File: src/rtl/abuf_load_ctrl_if.sv
`default_nettype none
// ============================================================================
// Module      : abuf_load_ctrl_if
// Description : Handshake bundle of the abuf load controller. Carries the
//               scheduler command, the DDR-to-abuf loader configuration and
//               the DDR read request.
//               master : the load controller
//               slave  : the environment (scheduler, loader, DDR read engine)
// Revision    : 1.0 - initial release
// ============================================================================
interface abuf_load_ctrl_if #(
    parameter int PE_NUM = 32,
    parameter int DDR_AW = 32
);
    // Command from the layer scheduler
    logic                  cmd_valid;
    logic                  cmd_ready;
    logic [3:0]            cmd_phase_en;
    logic [4*DDR_AW-1:0]   cmd_addr;
    logic [4*16-1:0]       cmd_num;
    logic [PE_NUM-1:0]     cmd_mask;

    // Loader configuration
    logic                  conf_valid;
    logic                  conf_ready;
    logic [1:0]            conf_trans_type;
    logic [15:0]           conf_trans_num;
    logic [PE_NUM-1:0]     conf_mask;

    // DDR read request
    logic                  rd_valid;
    logic                  rd_ready;
    logic [DDR_AW-1:0]     rd_addr;
    logic [16:0]           rd_len;

    modport master (
        input  cmd_valid, cmd_phase_en, cmd_addr, cmd_num, cmd_mask,
        output cmd_ready,
        output conf_valid, conf_trans_type, conf_trans_num, conf_mask,
        input  conf_ready,
        output rd_valid, rd_addr, rd_len,
        input  rd_ready
    );

    modport slave (
        output cmd_valid, cmd_phase_en, cmd_addr, cmd_num, cmd_mask,
        input  cmd_ready,
        input  conf_valid, conf_trans_type, conf_trans_num, conf_mask,
        output conf_ready,
        input  rd_valid, rd_addr, rd_len,
        output rd_ready
    );
endinterface
`default_nettype wire

File: src/rtl/abuf_load_ctrl.sv
`default_nettype none
// ============================================================================
// Module      : abuf_load_ctrl
// Description : Sequences one accumulation/bias buffer load. Walks the four
//               transfer phases (accum data, accum tail, bias data, bias
//               tail) in order; for each active phase it configures the
//               loader, issues the DDR read and waits for the loader to
//               finish. Optional cycle counter enabled by the macro
//               ABUF_LOAD_CTRL_PERF_EN (perf_cycles tied to 0 otherwise).
// Revision    : 1.0 - initial release
// ============================================================================
module abuf_load_ctrl #(
    parameter int PE_NUM     = 32,
    parameter int DDR_AW     = 32,
    parameter int BEAT_BYTES = 32     // must be a power of two
) (
    input  wire logic           clk,
    input  wire logic           rst,          // asynchronous, active-low
    abuf_load_ctrl_if.master    bus,
    output logic                busy,
    output logic                done,
    output logic [31:0]         perf_cycles
);

    localparam logic [16:0] c_beat_m1 = 17'(BEAT_BYTES - 1);

    typedef enum logic [2:0] {
        S_IDLE      = 3'd0,
        S_SEL       = 3'd1,
        S_CONF      = 3'd2,
        S_RDREQ     = 3'd3,
        S_WAIT_BUSY = 3'd4,
        S_WAIT_DONE = 3'd5,
        S_FIN       = 3'd6
    } state_t;

    state_t                 r_state;
    logic [1:0]             r_p;
    logic [3:0]             r_en;
    logic [4*DDR_AW-1:0]    r_addr;
    logic [4*16-1:0]        r_num;
    logic [PE_NUM-1:0]      r_mask;

    logic                   r_cmd_ready;
    logic                   r_conf_valid;
    logic [1:0]             r_conf_type;
    logic [15:0]            r_conf_num;
    logic [PE_NUM-1:0]      r_conf_mask;
    logic                   r_rd_valid;
    logic [DDR_AW-1:0]      r_rd_addr;
    logic [16:0]            r_rd_len;
    logic                   r_busy;
    logic                   r_done;

    logic [15:0]            w_num_p;
    logic [DDR_AW-1:0]      w_addr_p;
    logic                   w_active;
    logic [16:0]            w_len_p;
    logic                   w_accept;

    // Select the latched fields of the current phase
    always_comb begin
        w_addr_p = r_addr[0 +: DDR_AW];
        case (r_p)
            2'd0:    w_addr_p = r_addr[0*DDR_AW +: DDR_AW];
            2'd1:    w_addr_p = r_addr[1*DDR_AW +: DDR_AW];
            2'd2:    w_addr_p = r_addr[2*DDR_AW +: DDR_AW];
            default: w_addr_p = r_addr[3*DDR_AW +: DDR_AW];
        endcase
    end

    assign w_num_p  = r_num[{r_p, 4'b0000} +: 16];
    assign w_active = r_en[r_p] && (w_num_p != 16'd0);
    // 17-bit sum so a 0xFFFF byte count rounds to 0x10000 without wrapping
    assign w_len_p  = ({1'b0, w_num_p} + c_beat_m1) & ~c_beat_m1;
    assign w_accept = bus.cmd_valid && r_cmd_ready;

    // Phase sequencer with registered handshake and status outputs
    always_ff @(posedge clk or negedge rst) begin
        if (!rst) begin
            r_state      <= S_IDLE;
            r_p          <= 2'd0;
            r_en         <= 4'd0;
            r_addr       <= '0;
            r_num        <= '0;
            r_mask       <= '0;
            r_cmd_ready  <= 1'b1;
            r_conf_valid <= 1'b0;
            r_conf_type  <= 2'd0;
            r_conf_num   <= 16'd0;
            r_conf_mask  <= '0;
            r_rd_valid   <= 1'b0;
            r_rd_addr    <= '0;
            r_rd_len     <= 17'd0;
            r_busy       <= 1'b0;
            r_done       <= 1'b0;
        end else begin
            r_done <= 1'b0;
            case (r_state)
                S_IDLE: begin
                    if (w_accept) begin
                        r_en        <= bus.cmd_phase_en;
                        r_addr      <= bus.cmd_addr;
                        r_num       <= bus.cmd_num;
                        r_mask      <= bus.cmd_mask;
                        r_p         <= 2'd0;
                        r_cmd_ready <= 1'b0;
                        r_busy      <= 1'b1;
                        r_state     <= S_SEL;
                    end
                end
                S_SEL: begin
                    if (w_active) begin
                        r_conf_valid <= 1'b1;
                        r_conf_type  <= r_p;
                        r_conf_num   <= w_num_p;
                        r_conf_mask  <= r_mask;
                        r_state      <= S_CONF;
                    end else if (r_p == 2'd3) begin
                        r_done  <= 1'b1;
                        r_state <= S_FIN;
                    end else begin
                        r_p <= r_p + 2'd1;
                    end
                end
                S_CONF: begin
                    // Configuration lands first so the loader counters are
                    // cleared before any read data can arrive
                    if (bus.conf_ready) begin
                        r_conf_valid <= 1'b0;
                        r_rd_valid   <= 1'b1;
                        r_rd_addr    <= w_addr_p;
                        r_rd_len     <= w_len_p;
                        r_state      <= S_RDREQ;
                    end
                end
                S_RDREQ: begin
                    if (bus.rd_ready) begin
                        r_rd_valid <= 1'b0;
                        r_state    <= S_WAIT_BUSY;
                    end
                end
                S_WAIT_BUSY: begin
                    if (!bus.conf_ready) begin
                        r_state <= S_WAIT_DONE;
                    end
                end
                S_WAIT_DONE: begin
                    if (bus.conf_ready) begin
                        if (r_p == 2'd3) begin
                            r_done  <= 1'b1;
                            r_state <= S_FIN;
                        end else begin
                            r_p     <= r_p + 2'd1;
                            r_state <= S_SEL;
                        end
                    end
                end
                S_FIN: begin
                    r_busy      <= 1'b0;
                    r_cmd_ready <= 1'b1;
                    r_state     <= S_IDLE;
                end
                default: begin
                    r_conf_valid <= 1'b0;
                    r_rd_valid   <= 1'b0;
                    r_busy       <= 1'b0;
                    r_cmd_ready  <= 1'b1;
                    r_state      <= S_IDLE;
                end
            endcase
        end
    end

    assign bus.cmd_ready       = r_cmd_ready;
    assign bus.conf_valid      = r_conf_valid;
    assign bus.conf_trans_type = r_conf_type;
    assign bus.conf_trans_num  = r_conf_num;
    assign bus.conf_mask       = r_conf_mask;
    assign bus.rd_valid        = r_rd_valid;
    assign bus.rd_addr         = r_rd_addr;
    assign bus.rd_len          = r_rd_len;
    assign busy                = r_busy;
    assign done                = r_done;

`ifdef ABUF_LOAD_CTRL_PERF_EN
    logic [31:0] r_perf_cnt;
    logic [31:0] r_perf_out;
    logic [31:0] w_perf_inc;

    assign w_perf_inc = (r_perf_cnt == 32'hFFFF_FFFF) ? r_perf_cnt : r_perf_cnt + 32'd1;

    // Command duration counter; the accept cycle counts as the first cycle
    // and the FIN cycle as the last, saturating at all-ones
    always_ff @(posedge clk or negedge rst) begin
        if (!rst) begin
            r_perf_cnt <= 32'd0;
            r_perf_out <= 32'd0;
        end else begin
            if (r_state == S_IDLE && w_accept) begin
                r_perf_cnt <= 32'd1;
            end else if (r_busy) begin
                r_perf_cnt <= w_perf_inc;
            end
            if (r_state == S_FIN) begin
                r_perf_out <= w_perf_inc;
            end
        end
    end

    assign perf_cycles = r_perf_out;
`else
    assign perf_cycles = 32'd0;
`endif

endmodule
`default_nettype wire

File: src/flat_wrapper.sv
// flat-port wrapper written by rule: the top's interface ports become plain ports
module abuf_load_ctrl_flat 
#(
    parameter int PE_NUM     = 32,
    parameter int DDR_AW     = 32,
    parameter int BEAT_BYTES = 32                              
)
  (clk, rst, busy, done, perf_cycles, bus_cmd_valid, bus_cmd_phase_en, bus_cmd_addr, bus_cmd_num, bus_cmd_mask, bus_cmd_ready, bus_conf_valid, bus_conf_trans_type, bus_conf_trans_num, bus_conf_mask, bus_conf_ready, bus_rd_valid, bus_rd_addr, bus_rd_len, bus_rd_ready);
  abuf_load_ctrl_if #(.PE_NUM(PE_NUM), .DDR_AW(DDR_AW)) bus_i ();
  input  wire logic clk;
  input  wire logic rst;
  output logic busy;
  output logic done;
  output logic [31:0] perf_cycles;
  input wire logic [$bits(bus_i.cmd_valid)-1:0] bus_cmd_valid;
  input wire logic [$bits(bus_i.cmd_phase_en)-1:0] bus_cmd_phase_en;
  input wire logic [$bits(bus_i.cmd_addr)-1:0] bus_cmd_addr;
  input wire logic [$bits(bus_i.cmd_num)-1:0] bus_cmd_num;
  input wire logic [$bits(bus_i.cmd_mask)-1:0] bus_cmd_mask;
  output wire logic [$bits(bus_i.cmd_ready)-1:0] bus_cmd_ready;
  output wire logic [$bits(bus_i.conf_valid)-1:0] bus_conf_valid;
  output wire logic [$bits(bus_i.conf_trans_type)-1:0] bus_conf_trans_type;
  output wire logic [$bits(bus_i.conf_trans_num)-1:0] bus_conf_trans_num;
  output wire logic [$bits(bus_i.conf_mask)-1:0] bus_conf_mask;
  input wire logic [$bits(bus_i.conf_ready)-1:0] bus_conf_ready;
  output wire logic [$bits(bus_i.rd_valid)-1:0] bus_rd_valid;
  output wire logic [$bits(bus_i.rd_addr)-1:0] bus_rd_addr;
  output wire logic [$bits(bus_i.rd_len)-1:0] bus_rd_len;
  input wire logic [$bits(bus_i.rd_ready)-1:0] bus_rd_ready;
  assign bus_i.cmd_valid = bus_cmd_valid;
  assign bus_i.cmd_phase_en = bus_cmd_phase_en;
  assign bus_i.cmd_addr = bus_cmd_addr;
  assign bus_i.cmd_num = bus_cmd_num;
  assign bus_i.cmd_mask = bus_cmd_mask;
  assign bus_cmd_ready = bus_i.cmd_ready;
  assign bus_conf_valid = bus_i.conf_valid;
  assign bus_conf_trans_type = bus_i.conf_trans_type;
  assign bus_conf_trans_num = bus_i.conf_trans_num;
  assign bus_conf_mask = bus_i.conf_mask;
  assign bus_i.conf_ready = bus_conf_ready;
  assign bus_rd_valid = bus_i.rd_valid;
  assign bus_rd_addr = bus_i.rd_addr;
  assign bus_rd_len = bus_i.rd_len;
  assign bus_i.rd_ready = bus_rd_ready;
  abuf_load_ctrl #(.PE_NUM(PE_NUM), .DDR_AW(DDR_AW), .BEAT_BYTES(BEAT_BYTES)) u_core (.clk(clk), .rst(rst), .bus(bus_i), .busy(busy), .done(done), .perf_cycles(perf_cycles));
endmodule
File: config.mk
export PLATFORM = asap7
export DESIGN_NAME = abuf_load_ctrl_flat
export DESIGN_NICKNAME = d
export VERILOG_FILES = /design/src/rtl/abuf_load_ctrl_if.sv /design/src/rtl/abuf_load_ctrl.sv /design/src/flat_wrapper.sv
export SDC_FILE = /design/constraint.sdc
export NUM_CORES = 1
export LEC_CHECK = 0
export BUFFER_PORTS_ARGS = -buffer_cell BUFx2_ASAP7_75t_R
export CAP_MARGIN = 10
export CORE_UTILIZATION = 45
export CORNER = TC
export CTS_CLUSTER_SIZE = 25
export DETAILED_ROUTE_END_ITERATION = 6
export GPL_ROUTABILITY_DRIVEN = 0
export GPL_TIMING_DRIVEN = 0
export PLACE_DENSITY = 0.74
export SETUP_SLACK_MARGIN = 2.0
export SYNTH_ARGS = -nofsm -noshare
export SYNTH_HDL_FRONTEND = slang
export SYNTH_SLANG_ARGS = --single-unit
File: constraint.sdc
# times in ps, capacitances in fF
create_clock -name clk -period 1022 [get_ports clk]
set_input_delay 204.4 -clock clk [delete_from_list [all_inputs] [get_ports clk]]
set_output_delay 204.4 -clock clk [all_outputs]
set_load 5 [all_outputs]
==> impl_metrics.sql, run 1 <==
INSERT INTO impl_metrics (metric_group, metric, value, unit) VALUES
('run_status', 'outcome', 'finished clean', ''),
('synthesis', 'syn_avg_cell_area', '0.147', 'sq um'),
('cts', 'tritoncts', 'built', ''),
('floorplanning', 'rows', '83', ''),
('global_routing', 'grt_pass1_vias', '16100', ''),
('power', 'power.static_leakage', '192', 'nW'),
('worst_setup_path', 'endpoint_kind', 'flop', ''),
('placement', 'post-dp-hpwl', '4830', 'um'),
('cts', 'cts_hold_fix_bufs', '0', ''),
('global_routing', 'global_route.usage.total', '0.121', ''),
('drt', 'wirelength_m2', '2140', 'um'),
('layout', 'layout_commonest_cell', 'BUFx2_ASAP7_75t_R', ''),
('layout', 'layout.nets', '2541', ''),
('timing', 'max_slew.worst_pin.slew', '223', 'ps'),
('synthesis', 'netlist-cell-type-count', '36', ''),
('worst_setup_path', 'worst_r2r_start', 'u_core.r_p[1]', ''),
('drt', 'route.m3.wl', '2950', 'um'),
('run', 'timing.max_cap.violations', '0', ''),
('global_routing', 'grt_pass1_wl', '9300', 'um'),
('layout', 'diodes', '0', ''),
('cts', 'clock_transition_at_the_registers_of_the_reported_paths', '16', 'ps'),
('power', 'total_power', '0.00212', 'W'),
('timing', 'rsz_0062_raised_after_global_routing', 'false', ''),
('synthesis', 'postSynthCellCount', '1585', ''),
('placement', 'io_buffer_count', '331', ''),
('floorplanning', 'die_area', '612', 'sq um'),
('worst_setup_path', 'worst_setup_path_startpoint', 'u_core.r_p[1]', ''),
('drt', 'drt-pass1-iter-count', '4', ''),
('timing', 'final_setup_tns', '0', 'ps'),
('cts', 'clk-insertion-delay-late', '93', 'ps'),
('layout', 'filler_cell_count', '2587', ''),
('cts', 'cts_htree_levels', '1', ''),
('layout', 'area_growth', '23.7', '%'),
('drt', 'routed-wl-m4', '813', 'um'),
('worst_setup_path', 'cp_data_arrival_time', '544', 'ps'),
('drt', 'avgRoutedWirePerCell', '2.51', 'um'),
('worst_setup_path', 'timing.setup.critical_path_class', 'reg2reg', ''),
('floorplanning', 'chipHeight', '24.7', 'um'),
('timing', 'min_period_over_period', '0.464', ''),
('worst_setup_path', 'critPathLaunchType', 'flop', ''),
('synthesis', 'synth_sequential_area_ratio', '0.541', ''),
('synthesis', 'synth.cell_area', '233', 'sq um'),
('min_path', 'hold_start', 'u_core.bus.rd_len[6]', ''),
('worst_setup_path', 'worst-path-max-fanout', '10', ''),
('synthesis', 'ys_async_sr_fraction', '1.00', ''),
('timing', 'report.final.slew_viol_count', '0', ''),
('layout', 'post_route_cells_drive_above_1_share', '0.323', ''),
('floorplanning', 'placeableCoreArea', '508', 'sq um'),
('timing', 'relative_max_transition_margin', '0.303', ''),
('power', 'power.density', '7360', 'nW/um^2'),
('power', 'vdd.ir_drop.worst', '3.02', 'mV'),
('timing', 'crit_path_time_final', '474', 'ps'),
('global_routing', 'grt-ovfl-total', '0', ''),
('worst_setup_path', 'worst-endpoint-required', '1093', 'ps'),
('timing', 'timing_hold_violations_final', '0', ''),
('min_path', 'worstHoldPathType', 'reg2reg', ''),
('cts', 'tritoncts_num_sinks', '332', ''),
('floorplanning', 'boundaryPins', '369', ''),
('drt', 'routed_via_density', '7.12', ''),
('synthesis', 'yosys_register_bits', '332', ''),
('drt', 'route.vias.total', '17700', ''),
('drt', 'detailedRoute.firstIterationViolations', '484', ''),
('timing', 'setup_viol', '0', ''),
('cts', 'cts_setup_buffers', '0', ''),
('cts', 'post_cts_resized', '0', ''),
('layout', 'final_cell_mix', 'BUFx2_ASAP7_75t_R, DFFASRHQNx1_ASAP7_75t_R, TIEHIx1_ASAP7_75t_R', ''),
('drt', 'antenna_violating_nets_post_route', '0', ''),
('synthesis', 'ys.warnings.count', '1', ''),
('timing', 'fin_worst_skew', '9.76', 'ps'),
('layout', 'final_core_util', '0.566', ''),
('cts', 'clock-root-buffer', 'BUFx8_ASAP7_75t_R', ''),
('cts', 'cts-buffers-inserted', '20', ''),
('global_routing', 'grt_start_max_net_pins', '100', ''),
('floorplanning', 'die_width', '24.7', 'um'),
('drt', 'wl', '6240', 'um'),
('floorplanning', 'initial_utilization', '0.458', ''),
('cts', 'clockBufferDepth', '3', ''),
('timing', 'maxClockFrequency', '2110', 'MHz'),
('synthesis', 'postSynth.topFlopCell', 'DFFASRHQNx1_ASAP7_75t_R', ''),
('drt', 'route.detailed.drc', '0', '');
==> flip-flops by register name, indices dropped and copies added, names as in the netlist, 4 cells and up <==
name                       cells
u_core.r_en                    4
u_core.bus.rd_addr            32
u_core.r_mask                 32
u_core.bus.conf_trans_num     16
u_core.bus.rd_len             12
u_core.r_num                  64
u_core.bus.conf_mask          32
u_core.r_addr                128
==> critical path, cell delays in order, from the launching register on <==
cell and delay [ps]:
DFFASRHQNx1_ASAP7_75t_R 89, INVx2_ASAP7_75t_R 32, BUFx2_ASAP7_75t_R 42, OA211x2_ASAP7_75t_R 49, OR4x1_ASAP7_75t_R 45, OR5x1_ASAP7_75t_R 59
OA21x2_ASAP7_75t_R 34, BUFx6f_ASAP7_75t_R 22, BUFx3_ASAP7_75t_R 33, NAND2x1_ASAP7_75t_R 17, OA21x2_ASAP7_75t_R 23
==> cells by family (layout without fill, tap and decap cells) <==
group | after synthesis | in the layout | share of synthesized area
DFF | 332 | 332 | 0.541
and+or+nand+nor | 462 | 462 | 0.175
AOI/OAI and AO/OA | 459 | 459 | 0.197
buffers and inverters | 324 | 694 | 0.0822
xor gates and xnor gates | 6 | 6 | 0.00414
other | 2 | 369 | 0.000376
==> per-layer routing <==
layer  global-route usage  up-vias  part of all wire
M1                      -     6248                 -
M2                  0.281     9722              0.34
M3                  0.239     1476              0.47
M4                 0.0370      260              0.13
M5                 0.0383        0             0.054
M6                      0        0                 0
M7                      0        -                 0
==> synthesized netlist by cell type, types with 4 or more instances <==
master | instances | area, sq um
BUFx3_ASAP7_75t_R | 4 | 0.350
AOI21x1_ASAP7_75t_R | 5 | 0.583
OR4x1_ASAP7_75t_R | 6 | 0.612
OR3x1_ASAP7_75t_R | 31 | 2.71
NOR2x1_ASAP7_75t_R | 165 | 14.4
OA211x2_ASAP7_75t_R | 68 | 7.93
AO222x2_ASAP7_75t_R | 14 | 2.45
INVx1_ASAP7_75t_R | 174 | 7.61
AND3x1_ASAP7_75t_R | 74 | 6.47
BUFx2_ASAP7_75t_R | 138 | 10.1
AND2x2_ASAP7_75t_R | 23 | 2.01
AND4x1_ASAP7_75t_R | 6 | 0.612
OA21x2_ASAP7_75t_R | 96 | 9.80
OR2x2_ASAP7_75t_R | 22 | 1.92
XOR2x2_ASAP7_75t_R | 5 | 0.802
OAI21x1_ASAP7_75t_R | 5 | 0.583
NAND2x1_ASAP7_75t_R | 130 | 11.4
AO21x1_ASAP7_75t_R | 260 | 22.7
DFFASRHQNx1_ASAP7_75t_R | 332 | 126
==> area by class of cell <==
cell class,count,area [sq um],share of cell area
Clock buffer,33,8.37,0.0291
Clock inverter,3,0.248,0.000862
Timing Repair Buffer,334,25.5,0.0888
Multi-Input combinational cell,927,87.5,0.304
Buffer,149,11.5,0.0398
Tie cell,369,16.1,0.0561
Tap cell,166,4.84,0.0168
Inverter,175,7.67,0.0267
Sequential cell,332,126,0.438
==> power breakdown <==
| group | internal [W] | switching (W) | leakage [nW] |
|---|---|---|---|
| clock network | 0.000171 | 0.000136 | 13.1 |
| registers | 0.000657 | 0.000108 | 58.3 |
| logic | 0.000481 | 0.000563 | 120 |
| total | 0.00131 | 0.000807 | 192 |
==> path summary, 6_finish.rpt <==
path | slack, ps | cells past startpoint | endpoint
setup / recovery | 548 | 10 | u_core.bus.conf_mask[12]
hold / removal | 57 | 1 | u_core.bus.rd_len[6]
setup reg to reg | 548 | 10 | u_core.bus.conf_mask[12]
hold reg to reg | 57 | 1 | u_core.bus.rd_len[6]
max in group asynchronous | 712 | 2 | u_core.r_addr[67]
min in group asynchronous | 116 | 1 | u_core.r_num[37]
==> through the flow <==
step                      instance area (sq um)  std cells  setup WS, ps  hold slack [ps]
after CTS                                   288       2488           556             56.7
after global placement                      278       2449         -19.8             56.6
after detailed placement                    279       2452           511             57.2
after global routing                        288       2488           541             58.7
final                                       288       2488           548             57.0
after floorplan                             249       1952           596             54.8
(Power assumes the default switching activity.)
==> inputs of run 2 (changes only) <==
Settings changed: PLACE_DENSITY 0.74 to 0.76.
Clock period 1022 ps to 395 ps, I/O delays scaled along.
==> impl_metrics.sql, run 2 (same netlist as run 1, synthesis figures left out) <==
INSERT INTO impl_metrics (metric_group, metric, value, unit) VALUES
('run_status', 'outcome', 'complete, but fails checks', ''),
('run_status', 'violations_in_the_final_reports', 'setup timing', ''),
('timing', 'relative_max_transition_margin', '0.399', ''),
('drt', 'antenna_violating_nets_post_route', '0', ''),
('worst_setup_path', 'critPathLaunchType', 'flop', ''),
('worst_setup_path', 'worst_r2r_start', 'u_core.r_p[0]', ''),
('cts', 'tritoncts', 'built', ''),
('global_routing', 'grt_start_max_net_pins', '107', ''),
('timing', 'max_slew.worst_pin.slew', '192', 'ps'),
('drt', 'avgRoutedWirePerCell', '2.49', 'um'),
('cts', 'cts_htree_levels', '1', ''),
('timing', 'report.final.slew_viol_count', '0', ''),
('cts', 'clock_transition_at_the_registers_of_the_reported_paths', '17', 'ps'),
('worst_setup_path', 'endpoint_kind', 'flop', ''),
('power', 'seq_power_share', '0.359', ''),
('floorplanning', 'rows', '83', ''),
('layout', 'post_route_cells_drive_above_1_share', '0.335', ''),
('timing', 'crit_path_time_final', '418', 'ps'),
('worst_setup_path', 'cp_data_arrival_time', '486', 'ps'),
('worst_setup_path', 'timing.reg2reg.worst_path_depth', '11', ''),
('timing', 'timing_hold_violations_final', '0', ''),
('layout', 'filler_cell_count', '2644', ''),
('timing', 'hold-worst-slack', '2.65', 'ps'),
('layout', 'diodes', '0', ''),
('placement', 'post-dp-hpwl', '4820', 'um'),
('worst_setup_path', 'timing.setup.critical_path_class', 'reg2reg', ''),
('cts', 'clockBufferDepth', '3', ''),
('worst_setup_path', 'timing.reg2reg.setup_slack', '-23', 'ps'),
('floorplanning', 'placeableCoreArea', '508', 'sq um'),
('power', 'power_switching_share', '0.385', ''),
('floorplanning', 'die_width', '24.7', 'um'),
('drt', 'route.detailed.drc', '0', ''),
('run', 'timing.max_cap.violations', '0', ''),
('drt', 'detailedRoute.firstIterationViolations', '330', ''),
('layout', 'final_cell_mix', 'BUFx2_ASAP7_75t_R, DFFASRHQNx1_ASAP7_75t_R, TIEHIx1_ASAP7_75t_R', ''),
('layout', 'layout_top_registers', 'u_core.r_addr: 128 flops, u_core.r_num: 64 flops', ''),
('cts', 'clk-insertion-delay-late', '92', 'ps'),
('global_routing', 'grt-ovfl-total', '0', ''),
('power', 'intPower', '0.00340', 'W'),
('drt', 'route.vias.total', '17800', ''),
('power', 'power.density', '19000', 'nW/um^2'),
('layout', 'layout.nets', '2571', ''),
('timing', 'postLayoutSetupSlackWorst', '-23.3', 'ps'),
('drt', 'routed_via_density', '7.07', ''),
('cts', 'tritoncts_num_sinks', '332', ''),
('worst_setup_path', 'worst-path-max-fanout', '10', ''),
('timing', 'min_period_over_period', '1.06', ''),
('cts', 'cts-buffers-inserted', '20', ''),
('global_routing', 'global_route.usage.total', '0.120', ''),
('floorplanning', 'die_area', '612', 'sq um'),
('timing', 'fin_worst_skew', '9.26', 'ps'),
('min_path', 'worstHoldPathType', 'in2async', ''),
('layout', 'final-seq-area', '126', 'sq um'),
('power', 'vdd.ir_drop.worst', '7.98', 'mV'),
('floorplanning', 'boundaryPins', '369', ''),
('power', 'power.static_leakage', '196', 'nW'),
('cts', 'clock-root-buffer', 'BUFx8_ASAP7_75t_R', ''),
('worst_setup_path', 'rr_endpoint', 'u_core.r_p[1]', ''),
('floorplanning', 'chipHeight', '24.7', 'um'),
('drt', 'drt-pass1-iter-count', '4', ''),
('floorplanning', 'initial_utilization', '0.458', ''),
('layout', 'area_growth', '25.0', '%'),
('layout', 'layout_commonest_cell', 'BUFx2_ASAP7_75t_R', ''),
('layout', 'largest_reg_flops', '128', ''),
('global_routing', 'grt_pass1_vias', '16000', ''),
('power', 'power.combinational.fraction', '0.501', ''),
('global_routing', 'grt_pass1_wl', '9210', 'um'),
('timing', 'final_setup_tns', '-877', 'ps'),
('timing', 'rsz_0062_raised_after_global_routing', 'true', ''),
('layout', 'multiInputGateArea', '87.8', 'sq um'),
('power', 'power_switching', '0.00212', 'W'),
('drt', 'wl', '6280', 'um'),
('timing', 'maxClockFrequency', '2390', 'MHz'),
('placement', 'io_buffer_count', '331', ''),
('layout', 'top_register', 'u_core.r_addr', ''),
('timing', 'setup_viol', '54', ''),
('power', 'power.clock.fraction', '0.140', ''),
('worst_setup_path', 'worst-endpoint-required', '463', 'ps');
[run 2: changes by cell type in the layout (fill, tap and decap cells not counted), moves of 3 or more]
cell	previous run	this run
BUFx3_ASAP7_75t_R	4	16
BUFx2_ASAP7_75t_R	470	479
NAND2x1_ASAP7_75t_R	130	126
NAND2x2_ASAP7_75t_R	0	4
BUFx10_ASAP7_75t_R	6	3
BUFx12f_ASAP7_75t_R	1	4
BUFx6f_ASAP7_75t_R	3	6
[run 2: power by group through the flow]
stage | sequential [W] | clock [W] | combinational (W)
finish | 0.00198 | 0.000771 | 0.00277
global route | 0.00201 | 0.000807 | 0.00288
CTS | 0.00198 | 0.000778 | 0.00273
detailed placement | 0.00200 | 0 | 0.00269
global placement | 0.00201 | 0 | 0.00265
floorplan | 0.00196 | 0 | 0.00218
[run 2: worst max-delay path by stage]
stage,slack [ps],from,cells after the start,end
finish,-23,u_core.r_p[0],11,u_core.r_p[1]
global route,-29,u_core.r_p[0],11,u_core.r_p[1]
CTS,-21,u_core.r_p[0],11,u_core.r_p[1]
detailed placement,-61,u_core.r_p[1],10,u_core.r_p[1]
global placement,-498,rst,1,u_core.bus.cmd_ready
floorplan,5,u_core.r_p[1],10,u_core.r_p[1]
[run 2: worst max-delay path, cell delays in order, from the launching register on]
cell,delay (ps)
DFFASRHQNx1_ASAP7_75t_R,59
BUFx6f_ASAP7_75t_R,26
BUFx12f_ASAP7_75t_R,22
NAND2x1_ASAP7_75t_R,10
OA211x2_ASAP7_75t_R,39
OR4x1_ASAP7_75t_R,48
OR5x1_ASAP7_75t_R,56
OA21x2_ASAP7_75t_R,31
BUFx6f_ASAP7_75t_R,22
BUFx12f_ASAP7_75t_R,23
OR3x1_ASAP7_75t_R,32
AOI21x1_ASAP7_75t_R,14
[run 2: through the flow]
step	total power [W]	setup WS, ps	util	std cells	area, sq um
after floorplan	0.00414	4.66	-	1952	249
after global placement	0.00466	-498	0.546	2449	278
after detailed placement	0.00469	-61.0	0.549	2452	279
after CTS	0.00549	-21.1	0.568	2496	289
after global routing	0.00569	-28.8	0.572	2518	291
final	0.00552	-23.3	0.572	2518	291
[run 2: layout make-up]
class | count | share of cell area
plain buffers | 149 | 0.0423
clock buffers | 28 | 0.0258
clock inverters | 8 | 0.00261
inverters | 175 | 0.0264
multi-input cells | 927 | 0.302
flip-flops and latches | 332 | 0.433
well taps | 166 | 0.0166
tie cells | 369 | 0.0555
repair buffers | 364 | 0.0961
[run 2: what timing repair did]
action                                  4_1_cts  5_1_grt
endpoints found under the setup margin       57       66
pin swaps                                     8        7
endpoints found under the hold margin        17       17
hold buffers                                  2       17
gates resized for setup                      17        8
setup buffers                                 6        5
gates cloned                                  0        0
[run 2: routing by layer]
metal	vias to the layer above	wire, um	track usage
M7	-	0	0
M6	0	3	0
M5	5	320	0.0353
M4	293	815	0.0322
M3	1574	3000	0.241
M2	9628	2140	0.282
M1	6308	-	-
==> inputs of run 3 (changes only) <==
Settings changed: CORE_ASPECT_RATIO set to 1.25, PLACE_DENSITY 0.76 to 0.74.
Clock period 395 ps to 480 ps, I/O delays scaled along.
==> impl_metrics.sql, run 3 (same netlist as run 1, synthesis figures left out) <==
INSERT INTO impl_metrics (metric_group, metric, value, unit) VALUES
('power', 'power.clock.fraction', '0.134', ''),
('timing', 'postLayoutSetupSlackWorst', '30.9', 'ps'),
('timing', 'rsz_0062_raised_after_global_routing', 'false', ''),
('timing', 'timing_hold_violations_final', '0', ''),
('floorplanning', 'boundaryPins', '369', ''),
('timing', 'fin_worst_skew', '12.2', 'ps'),
('cts', 'clock-root-buffer', 'BUFx8_ASAP7_75t_R', ''),
('timing', 'report.final.slew_viol_count', '0', ''),
('drt', 'routed-wl-m4', '723', 'um'),
('drt', 'avgRoutedWirePerCell', '2.48', 'um'),
('layout', 'layout_commonest_cell', 'BUFx2_ASAP7_75t_R', ''),
('cts', 'clockBufferDepth', '3', ''),
('layout', 'filler_cell_count', '2696', ''),
('global_routing', 'grt-ovfl-total', '0', ''),
('power', 'power_switching', '0.00173', 'W'),
('power', 'power.combinational.fraction', '0.500', ''),
('layout', 'top_register', 'u_core.r_addr', ''),
('drt', 'detailedRoute.firstIterationViolations', '367', ''),
('drt', 'drt-pass1-iter-count', '4', ''),
('cts', 'clk-insertion-delay-late', '92', 'ps'),
('drt', 'antenna_violating_nets_post_route', '0', ''),
('floorplanning', 'die_width', '22.3', 'um'),
('cts', 'tritoncts', 'built', ''),
('placement', 'io_buffer_count', '331', ''),
('layout', 'area_growth', '23.5', '%'),
('min_path', 'worstHoldPathType', 'in2async', ''),
('run', 'timing.max_cap.violations', '0', ''),
('placement', 'post-dp-hpwl', '4850', 'um'),
('worst_setup_path', 'worst-path-max-fanout', '10', ''),
('floorplanning', 'die_area', '612', 'sq um'),
('power', 'total_power', '0.00445', 'W'),
('drt', 'route.m3.wl', '3120', 'um'),
('drt', 'wl', '6220', 'um'),
('layout', 'largest_reg_flops', '128', ''),
('layout', 'final_cell_mix', 'BUFx2_ASAP7_75t_R, DFFASRHQNx1_ASAP7_75t_R, TIEHIx1_ASAP7_75t_R', ''),
('power', 'intPower', '0.00273', 'W'),
('timing', 'relative_max_transition_margin', '0.293', ''),
('layout', 'final-instance-count-excl-fill', '2506', ''),
('drt', 'routed_via_density', '6.98', ''),
('drt', 'wirelength_m2', '2120', 'um'),
('timing', 'min_period_over_period', '0.936', ''),
('global_routing', 'grt_start_max_net_pins', '103', ''),
('global_routing', 'grt_pass1_vias', '16100', ''),
('timing', 'max_slew.worst_pin.slew', '226', 'ps'),
('layout', 'layout_top_registers', 'u_core.r_addr: 128 flops, u_core.r_num: 64 flops', ''),
('cts', 'cts-buffers-inserted', '19', ''),
('floorplanning', 'rows', '93', ''),
('placement', 'pre_cts_ws', '21.2', 'ps'),
('cts', 'clock_transition_at_the_registers_of_the_reported_paths', '19', 'ps'),
('worst_setup_path', 'cp_data_arrival_time', '513', 'ps'),
('timing', 'maxClockFrequency', '2230', 'MHz'),
('drt', 'route.vias.total', '17500', ''),
('worst_setup_path', 'worst-endpoint-required', '544', 'ps'),
('power', 'seq_power_share', '0.365', ''),
('floorplanning', 'initial_utilization', '0.456', ''),
('layout', 'diodes', '0', ''),
('layout', 'post_route_cells_drive_above_1_share', '0.323', ''),
('cts', 'tritoncts_num_sinks', '332', ''),
('power', 'power.static_leakage', '190', 'nW'),
('worst_setup_path', 'critPathLaunchType', 'flop', ''),
('timing', 'setup_viol', '0', ''),
('global_routing', 'global_route.usage.total', '0.120', ''),
('cts', 'cts_htree_levels', '1', ''),
('worst_setup_path', 'timing.setup.critical_path_class', 'reg2reg', ''),
('worst_setup_path', 'endpoint_kind', 'flop', ''),
('run_status', 'outcome', 'finished clean', ''),
('layout', 'layout.nets', '2541', ''),
('cts', 'post_cts_resized', '0', ''),
('power', 'power_switching_share', '0.388', ''),
('floorplanning', 'placeableCoreArea', '510', 'sq um'),
('global_routing', 'grt_pass1_wl', '9290', 'um'),
('placement', 'cell_count_after_placement', '2472', ''),
('drt', 'route.detailed.drc', '0', ''),
('timing', 'final_setup_tns', '0', 'ps'),
('placement', 'postPlaceCellArea', '280', 'sq um'),
('layout', 'fin_area', '287', 'sq um'),
('power', 'power.density', '15500', 'nW/um^2'),
('floorplanning', 'chipHeight', '27.4', 'um'),
('power', 'vdd.ir_drop.worst', '5.61', 'mV'),
('timing', 'crit_path_time_final', '449', 'ps');
run 3: cell count changes in the layout (fill, tap and decap cells not counted), moves of 2 or more:
| cell | change |
|---|---|
| BUFx10_ASAP7_75t_R | +2 |
| AO21x2_ASAP7_75t_R | -2 |
| BUFx6f_ASAP7_75t_R | -3 |
| BUFx2_ASAP7_75t_R | -10 |
| NAND2x2_ASAP7_75t_R | -4 |
| BUFx8_ASAP7_75t_R | -3 |
| NAND2x1_ASAP7_75t_R | +4 |
| BUFx12f_ASAP7_75t_R | -3 |
| INVx6_ASAP7_75t_R | -2 |
| AO21x1_ASAP7_75t_R | +2 |
| BUFx3_ASAP7_75t_R | -11 |
| BUFx16f_ASAP7_75t_R | -2 |
| BUFx4f_ASAP7_75t_R | -2 |
run 3: what timing repair did:
item | in CTS | in global routing
setup endpoints to repair | 0 | 28
setup buffers | 0 | 1
hold buffers | 0 | 0
run 3: final cells by class:
type / instances / area [sq um] / area share
tie cells: 369 / 16.1 / 0.0562
well taps: 186 / 5.42 / 0.0189
flip-flops and latches: 332 / 126 / 0.438
multi-input cells: 927 / 87.5 / 0.305
clock buffers: 25 / 6.75 / 0.0235
inverters: 175 / 7.67 / 0.0267
repair buffers: 335 / 25.6 / 0.0892
plain buffers: 149 / 11.5 / 0.0399
clock inverters: 8 / 0.744 / 0.00259
run 3: worst max-delay path, stage by stage, from the launching register on:
cell and delay, ps:
DFFASRHQNx1_ASAP7_75t_R 75, INVx2_ASAP7_75t_R 25, BUFx2_ASAP7_75t_R 39, OA211x2_ASAP7_75t_R 47, OR4x1_ASAP7_75t_R 45, OR5x1_ASAP7_75t_R 59
OA21x2_ASAP7_75t_R 34, BUFx6f_ASAP7_75t_R 21, BUFx3_ASAP7_75t_R 32, NAND2x1_ASAP7_75t_R 17, OA21x2_ASAP7_75t_R 24
run 3: power by group through the flow:
| stage | registers (W) | clock network, W | logic, W |
|---|---|---|---|
| after floorplan | 0.00161 | 0 | 0.00179 |
| after global placement | 0.00165 | 0 | 0.00218 |
| after detailed placement | 0.00165 | 0 | 0.00221 |
| after CTS | 0.00163 | 0.000604 | 0.00222 |
| after global routing | 0.00164 | 0.000625 | 0.00232 |
| final | 0.00163 | 0.000597 | 0.00223 |
run 3: final timing paths:
path,from,cells after the start,slack (ps),endpoint
max,u_core.r_p[1],10,31,u_core.bus.conf_mask[6]
min,rst,1,7,u_core.bus.conf_mask[16]
max reg2reg,u_core.r_p[1],10,31,u_core.bus.conf_mask[6]
min reg2reg,u_core.bus.rd_len[7],1,57,u_core.bus.rd_len[7]
max in group asynchronous,rst,3,263,u_core.r_addr[49]
min in group clk,bus_cmd_addr[4],2,18,u_core.r_addr[4]
run 3: metal layers:
layer,global-route usage,part of all wire,vias up
M1,-,-,6246
M2,0.267,0.34,9620
M3,0.254,0.50,1411
M4,0.0313,0.12,219
M5,0.0313,0.042,0
M6,0,0,0
M7,0,0,-
run 3: stage by stage:
stage	hold WS, ps	util
6_report	7.33	0.563
5_1_grt	2.17	0.563
4_1_cts	4.06	0.563
3_5_place_dp	57.4	0.548
3_3_place_gp	57.3	0.546
2_1_floorplan	54.8	-
